==> src/rtl/rc4_prga_decrypt.sv <==
// RC4 PRGA keystream generation and decrypt stage.
// Walks the PRGA over the scrambled S-box in s_RAM, keeps swapping entries,
// XORs each keystream byte with the ciphertext ROM and writes plaintext out.
// Outputs are registered from the next-state/next-data decode, so every
// memory-facing signal is valid for the whole of the state it belongs to.
module rc4_prga_decrypt #(
  parameter int unsigned MSG_LEN = 32
) (
  input  logic       clock,
  input  logic       i_reset,
  input  logic       start,
  output logic       done,
  output logic [7:0] s_address,
  output logic [7:0] s_data,
  output logic       s_wren,
  input  logic [7:0] s_q,
  output logic [7:0] rom_address,
  input  logic [7:0] rom_q,
  output logic [7:0] out_address,
  output logic [7:0] out_data,
  output logic       out_wren
);

  localparam int unsigned W = 8;
  localparam logic [W-1:0] LAST_K = W'(MSG_LEN - 1);

  typedef enum logic [4:0] {
    IDLE,
    INIT,
    INC_I,
    RD_SI_A,
    RD_SI_B,
    CALC_J,
    RD_SJ_A,
    RD_SJ_B,
    WR_SI,
    WR_SJ,
    RD_F_A,
    RD_F_B,
    RD_ROM_A,
    RD_ROM_B,
    WR_OUT,
    NEXT,
    DONE
  } state_t;

  state_t state, state_next;

  logic [W-1:0] i, j, k, si, sj, f, enc;
  logic [W-1:0] i_nxt, j_nxt, k_nxt, si_nxt, sj_nxt, f_nxt, enc_nxt;

  logic         done_nxt;
  logic [W-1:0] s_address_nxt;
  logic [W-1:0] s_data_nxt;
  logic         s_wren_nxt;
  logic [W-1:0] rom_address_nxt;
  logic [W-1:0] out_address_nxt;
  logic [W-1:0] out_data_nxt;
  logic         out_wren_nxt;

  // State register
  always_ff @(posedge clock) begin
    if (i_reset) begin
      state <= IDLE;
    end else begin
      state <= state_next;
    end
  end

  // Next-state sequencing: one byte every 14 states
  always_comb begin
    state_next = state;
    case (state)
      IDLE:     if (start) state_next = INIT;
      INIT:     state_next = INC_I;
      INC_I:    state_next = RD_SI_A;
      RD_SI_A:  state_next = RD_SI_B;
      RD_SI_B:  state_next = CALC_J;
      CALC_J:   state_next = RD_SJ_A;
      RD_SJ_A:  state_next = RD_SJ_B;
      RD_SJ_B:  state_next = WR_SI;
      WR_SI:    state_next = WR_SJ;
      WR_SJ:    state_next = RD_F_A;
      RD_F_A:   state_next = RD_F_B;
      RD_F_B:   state_next = RD_ROM_A;
      RD_ROM_A: state_next = RD_ROM_B;
      RD_ROM_B: state_next = WR_OUT;
      WR_OUT:   state_next = NEXT;
      NEXT:     state_next = (k == LAST_K) ? DONE : INC_I;
      DONE:     state_next = IDLE;
      default:  state_next = IDLE;
    endcase
  end

  // Datapath register updates; index arithmetic wraps mod 256
  always_comb begin
    i_nxt   = i;
    j_nxt   = j;
    k_nxt   = k;
    si_nxt  = si;
    sj_nxt  = sj;
    f_nxt   = f;
    enc_nxt = enc;
    case (state)
      INIT: begin
        i_nxt = '0;
        j_nxt = '0;
        k_nxt = '0;
      end
      INC_I:    i_nxt   = W'(i + 8'd1);
      RD_SI_B:  si_nxt  = s_q;
      CALC_J:   j_nxt   = W'(j + si);
      RD_SJ_B:  sj_nxt  = s_q;
      RD_F_B:   f_nxt   = s_q;
      RD_ROM_B: enc_nxt = rom_q;
      NEXT:     if (k != LAST_K) k_nxt = W'(k + 8'd1);
      default:  ;
    endcase
  end

  // Output decode for the state being entered, using the values it will see
  always_comb begin
    done_nxt        = 1'b0;
    s_address_nxt   = '0;
    s_data_nxt      = '0;
    s_wren_nxt      = 1'b0;
    rom_address_nxt = k_nxt;
    out_address_nxt = k_nxt;
    out_data_nxt    = '0;
    out_wren_nxt    = 1'b0;
    case (state_next)
      RD_SI_A, RD_SI_B: s_address_nxt = i_nxt;
      RD_SJ_A, RD_SJ_B: s_address_nxt = j_nxt;
      WR_SI: begin
        s_address_nxt = i_nxt;
        s_data_nxt    = sj_nxt;
        s_wren_nxt    = 1'b1;
      end
      WR_SJ: begin
        s_address_nxt = j_nxt;
        s_data_nxt    = si_nxt;
        s_wren_nxt    = 1'b1;
      end
      RD_F_A, RD_F_B: s_address_nxt = W'(si_nxt + sj_nxt);
      WR_OUT: begin
        out_data_nxt = f_nxt ^ enc_nxt;
        out_wren_nxt = 1'b1;
      end
      DONE:    done_nxt = 1'b1;
      default: ;
    endcase
  end

  // Datapath and output registers
  always_ff @(posedge clock) begin
    if (i_reset) begin
      i           <= '0;
      j           <= '0;
      k           <= '0;
      si          <= '0;
      sj          <= '0;
      f           <= '0;
      enc         <= '0;
      done        <= 1'b0;
      s_address   <= '0;
      s_data      <= '0;
      s_wren      <= 1'b0;
      rom_address <= '0;
      out_address <= '0;
      out_data    <= '0;
      out_wren    <= 1'b0;
    end else begin
      i           <= i_nxt;
      j           <= j_nxt;
      k           <= k_nxt;
      si          <= si_nxt;
      sj          <= sj_nxt;
      f           <= f_nxt;
      enc         <= enc_nxt;
      done        <= done_nxt;
      s_address   <= s_address_nxt;
      s_data      <= s_data_nxt;
      s_wren      <= s_wren_nxt;
      rom_address <= rom_address_nxt;
      out_address <= out_address_nxt;
      out_data    <= out_data_nxt;
      out_wren    <= out_wren_nxt;
    end
  end

endmodule

==> config.mk <==
export PLATFORM = asap7
export DESIGN_NAME = rc4_prga_decrypt
export DESIGN_NICKNAME = d
export VERILOG_FILES = /design/src/rtl/rc4_prga_decrypt.sv
export SDC_FILE = /design/constraint.sdc
export NUM_CORES = 1
export LEC_CHECK = 0
export BUFFER_PORTS_ARGS = -buffer_cell BUFx3_ASAP7_75t_R
export CAP_MARGIN = 0
export CORE_MARGIN = 1.2
export CORE_UTILIZATION = 50
export CORNER = WC
export DETAILED_ROUTE_END_ITERATION = 16
export GPL_TIMING_DRIVEN = 0
export PLACE_DENSITY_LB_ADDON = 0.05
export SYNTH_ARGS = -nofsm -noshare
export SYNTH_HDL_FRONTEND = slang
export SYNTH_SLANG_ARGS = --single-unit
==> constraint.sdc <==
# times in ps, capacitances in fF
create_clock -name clock -period 1450 [get_ports clock]
set_input_delay 290 -clock clock [delete_from_list [all_inputs] [get_ports clock]]
set_output_delay 290 -clock clock [all_outputs]
set_load 10 [all_outputs]
==> impl_metrics.toml, run 1 <==
[setup_path]
arrival_ps = 740
crit_start = "state[1]$_SDFF_PP0_"
crit_slowest_cell = "DFFHQNx1"
startpoint_type = "register"
path_max_fanout = 10
crit_path_end_kind = "register"
max_stage_delay_ps = 84
crit_top_cell = "MAJx2"
path_cells = "BUFx6f > INVx1 > OR4x1 > BUFx3 > AO21x1 > AND2x2 > FAx1 > INVx1 > MAJx2 > MAJx2 > MAJx2 > OA211x2 > AO211x2"
ff2ff_path_depth = 13
path_class = "register to register"
cp.required_ps = 1541
r2r-start = "state[1]$_SDFF_PP0_"

[layout]
drive_gt1_share_pct = 43.7
mostFrequentLayoutCells = "DFFHQNx1, INVx1, BUFx3"
n_antenna_cell = 0
fin_nets = 640
layout_commonest_cell = "DFFHQNx1"
area_growth_pct = 14.4

[route]
route.detailed.drc = 0
wl_m2_um = 554
m4_length_um = 115
postRouteAntennaNets = 0
wire_per_inst_um = 1.92
drt_iter0_markers = 102
wl_m3_um = 646
route.vias.total = 4814
vias_per_cell = 6.82
drt_first_pass_iters = 4
wl_um = 1350

[yosys]
ys_dominant_reg_cell = "DFFHQNx1"
synth-seq-area-share_pct = 34.4
synth_seq_cells = 79
ys_warn_count = 1
synth_area_um2 = 67.1
syn_area_per_cell_um2 = 0.123
post_synth_num_cell_types = 44
async_flop_share_pct = 0
syn_nets = 569
synthCells = 547

[power]
p_per_area_nw_per_um2 = 1350
p_comb_share_pct = 13.9
intPower_mw = 0.0772
p_sw_mw = 0.0252
ir_drop_uv = 650
netSwitchingFraction_pct = 24.3
clockPowerShare_pct = 35.6
seqPwrFrac_pct = 50.4
p_leak_nw = 1170

[sta]
setup_viol = 0
slew_headroom_pct = 56.9
finalCritPeriodShare_pct = 44.7
hold_violations = 0
finClkSkew_ps = 6.34
drv_slew = 0
max_freq_mhz = 1540
rsz0062_at_grt = "no"
hold_slack_ps = 99.4
setup_tns_ps = 0
min_period_ps = 648
worst_pin_slew_ps = 138

[die]
core_um2 = 130
ios = 62
die-area_um2 = 195
num_rows = 42
die_w_um = 14.0
start_util_pct = 51.4
fp.dieH_um = 14.0

[clock_network]
cts_buffers = 9
clkSinkCount = 79
cts.root.buffer_cell = "BUFx4"
path_clk_slew_ps = 36
cts_buffer_depth = 2
clk_latency_ps = 93
cts_resized = 0
ctsHtreeMaxLevel = 3
postCtsSetupRepairBufs = 0
cts_tree = "built"
ctsHoldBuffers = 0

[min_path]
whs_path_depth = 2
hold_start = "f[0]$_SDFF_PP0_"
hp-class = "register to register"

[global_route]
grt_max_degree = 13
gr-usage-all-layers_pct = 8.68
first_global_vias = 4491
grt_pass1_wl_um = 2140
gr-total-overflow = 0

[place]
dp_hpwl_um = 1050
place.gp.congestion = 0.567
port-buffer-count = 60

[job]
cap_violations = 0

[outcome]
outcome = "finished clean"
[cell type report]
| class | count | area (um2) |
|---|---|---|
| plain buffers | 46 | 3.56 |
| clock buffers | 14 | 1.91 |
| clock inverters | 1 | 0.0729 |
| fillers | 741 | 53.7 |
| inverters | 71 | 3.12 |
| multi-input cells | 351 | 37.3 |
| flip-flops and latches | 79 | 23.0 |
| well taps | 84 | 2.45 |
| repair buffers | 60 | 5.25 |
[logic make-up after synthesis]
family                     count (synthesis)  synth area share [%]
adders and majority gates                  9                  2.09
buffers and inverters                    117                  9.96
AOI/OAI and AO/OA                        125                  21.5
xor gates and xnor gates                  25                  5.98
DFF                                       79                  34.4
and+or+nand+nor                          192                  26.1
[power groups by stage]
stage	Combinational [mW]	Clock, mW	Sequential (mW)
floorplan	0.0115	0	0.0543
global placement	0.0143	0	0.0543
detailed placement	0.0144	0	0.0543
CTS	0.0144	0.0374	0.0522
global route	0.0151	0.0390	0.0522
finish	0.0144	0.0369	0.0522
[synthesized netlist by cell type (9+ instances only)]
cell type / number / area (um2)
INVx1: 70 / 3.06
BUFx2: 40 / 2.92
OA211x2: 9 / 1.05
OAI21x1: 15 / 1.75
OA21x2: 28 / 2.86
AND3x1: 22 / 1.92
XNOR2x2: 19 / 3.05
DFFHQNx1: 79 / 23.0
AO21x1: 37 / 3.24
NOR2x1: 27 / 2.36
AND2x2: 59 / 5.16
OR2x2: 9 / 0.787
NAND2x1: 28 / 2.45
AND4x1: 10 / 1.02
OR3x1: 20 / 1.75
[worst paths after layout]
kind / to / slack (ps)
min: f[0]$_SDFF_PP0_ / 99
max: s_address[6]$_SDFF_PP0_ / 802
min reg2reg: f[0]$_SDFF_PP0_ / 99
max reg2reg: s_address[6]$_SDFF_PP0_ / 802
[critical path: cells and delay by family (launching register included)]
kind,cells,cell delay [ps]
flops,1,84
buf+inv,4,155
simple gates,2,107
fa+ha+maj,4,165
compound gates,3,132
[metal layers]
metal	up-vias	part of all wire, %	GRT usage (%)
M7	-	0	0
M2	2571	41	19.6
M6	0	0	0
M4	38	8.5	2.58
M1	1947	-	-
M3	258	48	17.1
M5	0	2.7	2.85
[through the flow]
stage,util [%],instance area (um2),instances,worst slack (ps),power [mW]
floorplan,-,67.1,547,774,0.0657
global placement,57.3,74.8,691,719,0.0686
detailed placement,57.3,74.8,691,719,0.0687
CTS,58.8,76.7,706,806,0.104
global route,58.8,76.7,706,784,0.106
finish,58.8,76.7,706,802,0.104
[flip-flops by register name, indices dropped and copies added, names as in the netlist]
signal	cells
i	8
sj	8
j	8
f	8
s_wren	1
s_address	8
state	5
out_data	8
out_wren	1
si	8
s_data	8
k	8
(Power assumes the default switching activity.)
==> run 2, diff against run 1 <==
==> constraint.sdc (replaced) <==
# times in ps, capacitances in fF
create_clock -name clock -period 646 [get_ports clock]
set_input_delay 129.2 -clock clock [delete_from_list [all_inputs] [get_ports clock]]
set_output_delay 129.2 -clock clock [all_outputs]
set_load 10 [all_outputs]
==> run 2 against run 1 <==
Against the previous run: hold slack worse by 24 ps; clock skew about the same; wire length up 0.37%; global-route usage unchanged; critical path depth down 1; maximum frequency up 3.7%; sequential share of layout area down 0.15 points; first-iteration DRC count up 15%; cell count up 0.57%; critical path type unchanged; largest cell class unchanged; largest power group unchanged.
==> impl_metrics.toml, run 2 (synthesis results as in run 1) <==
[clock_network]
cts_buffer_depth = 2
cts.root.buffer_cell = "BUFx4"
cts_buffers = 9
ctsHtreeMaxLevel = 3
cts_tree = "built"
clkSinkCount = 79
clk_latency_ps = 94
path_clk_slew_ps = 37
ctsHoldBuffers = 0

[sta]
slew_headroom_pct = 56.7
finalCritPeriodShare_pct = 96.8
setup_viol = 0
rsz0062_at_grt = "no"
hold_violations = 0
drv_slew = 0
finClkSkew_ps = 6.34
hold_slack_ps = 75.2
min_period_ps = 625
max_freq_mhz = 1600
fin_ws_ps = 20.8
worst_pin_slew_ps = 138
setup_tns_ps = 0

[route]
drt_iter0_markers = 117
route.detailed.drc = 0
postRouteAntennaNets = 0
vias_per_cell = 6.81
route.vias.total = 4837
wire_per_inst_um = 1.91
wl_um = 1360
drt_first_pass_iters = 4

[layout]
fin_nets = 644
area_growth_pct = 15.0
fin_util_pct = 59.1
n_antenna_cell = 0
mostFrequentLayoutCells = "DFFHQNx1, INVx1, BUFx3"
layout_commonest_cell = "DFFHQNx1"
final_area_um2 = 77.1
drive_gt1_share_pct = 44.2

[power]
ir_drop_uv = 1460
p_leak_nw = 1180
p_per_area_nw_per_um2 = 3000

[outcome]
outcome = "finished clean"

[die]
fp.dieH_um = 14.0
ios = 62
core_um2 = 130
num_rows = 42
die-area_um2 = 195
start_util_pct = 51.4
die_w_um = 14.0

[min_path]
whs_path_depth = 2
hold_start = "i_reset"
min_to = "f[5]$_SDFF_PP0_"
hp-class = "input pin to register"

[place]
place.gp.congestion = 0.567
port-buffer-count = 60
dp_hpwl_um = 1050
place_area_um2 = 74.8
dp_slack_ps = 6.80

[setup_path]
cp.required_ps = 738
path_class = "register to register"
arrival_ps = 717
r2r-start = "state[1]$_SDFF_PP0_"
crit_path_end_kind = "register"
ff2ff_path_depth = 12
regToRegSetupSlack_ps = 21
startpoint_type = "register"
path_max_fanout = 10
r2r_end = "s_address[6]$_SDFF_PP0_"

[global_route]
grt_pass1_wl_um = 2140
gr-total-overflow = 0
grt_max_degree = 13
first_global_vias = 4491
gr-usage-all-layers_pct = 8.68

[job]
cap_violations = 0
-- run 2: per-layer routing --
| metal | up-vias | track usage (%) | wire length [um] |
|---|---|---|---|
| M2 | 2590 | 19.6 | 559 |
| M3 | 250 | 17.1 | 644 |
| M5 | 0 | 2.85 | 40 |
| M4 | 42 | 2.58 | 112 |
| M6 | 0 | 0 | 0 |
| M7 | - | 0 | 0 |
| M1 | 1955 | - | - |
-- run 2: worst max path at each step --
stage                             start                 endpoint  cells past startpoint
finish              state[1]$_SDFF_PP0_  s_address[6]$_SDFF_PP0_                     12
global route           si[0]$_SDFF_PP0_  s_address[7]$_SDFF_PP0_                     11
floorplan           state[1]$_SDFF_PP0_  s_address[4]$_SDFF_PP0_                     13
detailed placement  state[1]$_SDFF_PP0_  s_address[4]$_SDFF_PP0_                     13
global placement    state[1]$_SDFF_PP0_  s_address[4]$_SDFF_PP0_                     13
CTS                 state[1]$_SDFF_PP0_  s_address[6]$_SDFF_PP0_                     13
-- run 2: power breakdown --
group          switching (mW)  total [mW]  internal, mW
clock network          0.0380      0.0827        0.0447
logic                  0.0175      0.0316        0.0132
registers             0.00114       0.117         0.116
-- run 2: layout make-up --
type                    count  area (um2)
flip-flops and latches     79        23.0
well taps                  84        2.45
clock inverters             1      0.0729
plain buffers              46        3.62
multi-input cells         351        37.3
clock buffers              14        1.91
repair buffers             64        5.55
inverters                  71        3.13
fillers                   739        53.3
-- run 2: critical path, cell delays in order (launching register included) --
cell	delay (ps)
DFFHQNx1	85
BUFx6f	40
OR2x6	44
OR4x2	91
AO21x1	40
BUFx3	34
FAx1	35
INVx1	29
MAJx2	45
MAJx2	45
MAJx2	45
OA211x2	50
AO211x2	38
-- run 2: through the flow --
stage	total power, mW	instances
2_1_floorplan	0.146	547
3_5_place_dp	0.153	691
6_report	0.231	710
4_1_cts	0.232	706
5_1_grt	0.237	710
3_3_place_gp	0.153	691
-- run 2: what timing repair did --
item,CTS,global route
endpoints found under the hold margin,0,0
setup buffers,0,4
gates resized for setup,0,3
setup endpoints to repair,0,3
==> run 3, diff against run 2 <==
--- a/config.mk
+++ b/config.mk
@@ -6,13 +6,12 @@
 export NUM_CORES = 1
 export LEC_CHECK = 0
 export BUFFER_PORTS_ARGS = -buffer_cell BUFx3_ASAP7_75t_R
-export CAP_MARGIN = 0
 export CORE_MARGIN = 1.2
 export CORE_UTILIZATION = 50
 export CORNER = WC
 export DETAILED_ROUTE_END_ITERATION = 16
 export GPL_TIMING_DRIVEN = 0
-export PLACE_DENSITY_LB_ADDON = 0.05
+export PLACE_DENSITY = 0.79
 export SYNTH_ARGS = -nofsm -noshare
 export SYNTH_HDL_FRONTEND = slang
 export SYNTH_SLANG_ARGS = --single-unit
==> run 3 against run 2 <==
Against the previous run: count of clock-buffer cells in the layout did not move; setup slack got worse by 12 ps; sequential share of layout area fell by 0.21 points; critical path depth fell by 1; global-route usage rose by 0.070 points; final area rose by 0.72%; largest power group unchanged.
==> impl_metrics.toml, run 3 (synthesis results as in run 1) <==
[layout]
multi_input_area_um2 = 37.3
final-seq-area_um2 = 23.0
num-fill-cells = 664
drive_gt1_share_pct = 44.7
area_growth_pct = 15.8
layout_commonest_cell = "DFFHQNx1"
mostFrequentLayoutCells = "DFFHQNx1, INVx1, BUFx3"
final_area_um2 = 77.7
fin_nets = 648
n_antenna_cell = 0

[sta]
fin_ws_ps = 8.45
drv_slew = 0
setup_tns_ps = 0
setup_viol = 0
finClkSkew_ps = 8.01
max_freq_mhz = 1570
min_period_ps = 638
hold_slack_ps = 71.6
worst_pin_slew_ps = 134
hold_violations = 0
rsz0062_at_grt = "yes"
finalCritPeriodShare_pct = 98.7
slew_headroom_pct = 58.1

[power]
seqPwrFrac_pct = 49.3
intPower_mw = 0.177
netSwitchingFraction_pct = 25.0
ir_drop_uv = 1140
p_comb_share_pct = 13.7
p_per_area_nw_per_um2 = 3050
p_sw_mw = 0.0592
clockPowerShare_pct = 37.0
p_leak_nw = 1190
fin_total_pwr_mw = 0.237

[route]
route.vias.total = 4938
wl_um = 1360
vias_per_cell = 6.91
wire_per_inst_um = 1.90
postRouteAntennaNets = 0
route.detailed.drc = 0
drt_first_pass_iters = 4
drt_iter0_markers = 135

[place]
dp_slack_ps = 9.32
port-buffer-count = 60
dp_hpwl_um = 1050
place.gp.congestion = 0.606
place_area_um2 = 74.8

[clock_network]
ctsHtreeMaxLevel = 3
cts_tree = "built"
clk_latency_ps = 96
cts_buffer_depth = 2
clkSinkCount = 79
path_clk_slew_ps = 39
cts_buffers = 9
cts.root.buffer_cell = "BUFx4"

[setup_path]
r2r-start = "state[1]$_SDFF_PP0_"
arrival_ps = 713
crit_top_cell = "BUFx6f"
cp.required_ps = 721
startpoint_type = "register"
crit_slowest_cell = "DFFHQNx1"
path_cells = "BUFx6f > OR2x6 > OR4x2 > BUFx6f > AO21x1 > BUFx6f > AO32x1 > AO221x1 > OA211x2 > OA33x2 > NAND2x2"
path_class = "register to register"
path_delay_family = "compound AO/OA/AOI/OAI gates"
cp.buffers_inverters = 3
crit_start = "state[1]$_SDFF_PP0_"
crit_path_end_kind = "register"
max_stage_delay_ps = 86
path_max_fanout = 9

[die]
core_um2 = 130
fp.dieH_um = 14.0
num_rows = 42
start_util_pct = 51.4
die-area_um2 = 195
die_w_um = 14.0
ios = 62

[job]
cap_violations = 0

[global_route]
grt_max_degree = 14
gr-usage-all-layers_pct = 8.75
gr-total-overflow = 0
grt_pass1_wl_um = 2180
first_global_vias = 4591

[min_path]
hp-class = "input pin to register"
hold_start = "i_reset"

[outcome]
outcome = "finished clean"
==> run 3: changes by cell type in the layout (fill, tap and decap cells not counted) <==
| cell | previous run | this run |
|---|---|---|
| BUFx4f | 0 | 2 |
| BUFx6f | 3 | 4 |
| INVx5 | 0 | 1 |
| BUFx2 | 45 | 46 |
==> run 3: metal layers <==
layer  wire (um)  global-route usage [%]
M2           504                    19.0
M3           671                    17.5
M4           138                    3.44
M5            44                    2.64
M6             0                       0
M7             0                       0
==> run 3: what timing repair did <==
action | in CTS | in global routing
endpoints found under the setup margin | 1 | 2
gates resized for setup | 1 | 2
setup buffers | 0 | 8
hold buffers | 0 | 0
pin swaps | 0 | 4
==> run 3: cell type report <==
cell class,instances,area share (%)
clock buffers,14,2.57
multi-input cells,351,48.1
clock inverters,2,0.225
repair buffers,68,7.62
well taps,84,3.15
plain buffers,46,4.66
inverters,71,4.04
flip-flops and latches,79,29.7
==> run 3: worst paths after layout <==
check                                                to  depth (start not counted)  slack, ps
worst max-delay path            s_address[7]$_SDFF_PP0_                         11          8
worst min register to register          f[1]$_SDFF_PP0_                          2        100
worst min-delay path                    f[1]$_SDFF_PP0_                          2         72
worst max register to register  s_address[7]$_SDFF_PP0_                         11          8
==> run 3: through the flow <==
step | cells | util [%]
after detailed placement | 691 | 57.3
after floorplan | 547 | -
final | 715 | 59.5
after global routing | 715 | 59.5
after global placement | 691 | 57.3
after CTS | 707 | 59.0
==> run 3: power groups by stage <==
stage	Clock, mW	Combinational [mW]	Sequential [mW]
after floorplan	0	0.0248	0.122
after global placement	0	0.0305	0.122
after detailed placement	0	0.0310	0.122
after CTS	0.0887	0.0312	0.117
after global routing	0.0926	0.0337	0.117
final	0.0878	0.0324	0.117
==> run 3: worst register-to-register path, stage delays in order (launching register included) <==
cell and delay, ps:
DFFHQNx1 86, BUFx6f 38, OR2x6 44, OR4x2 84, BUFx6f 38, AO21x1 35
BUFx6f 33, AO32x1 54, AO221x1 57, OA211x2 65, OA33x2 64, NAND2x2 19
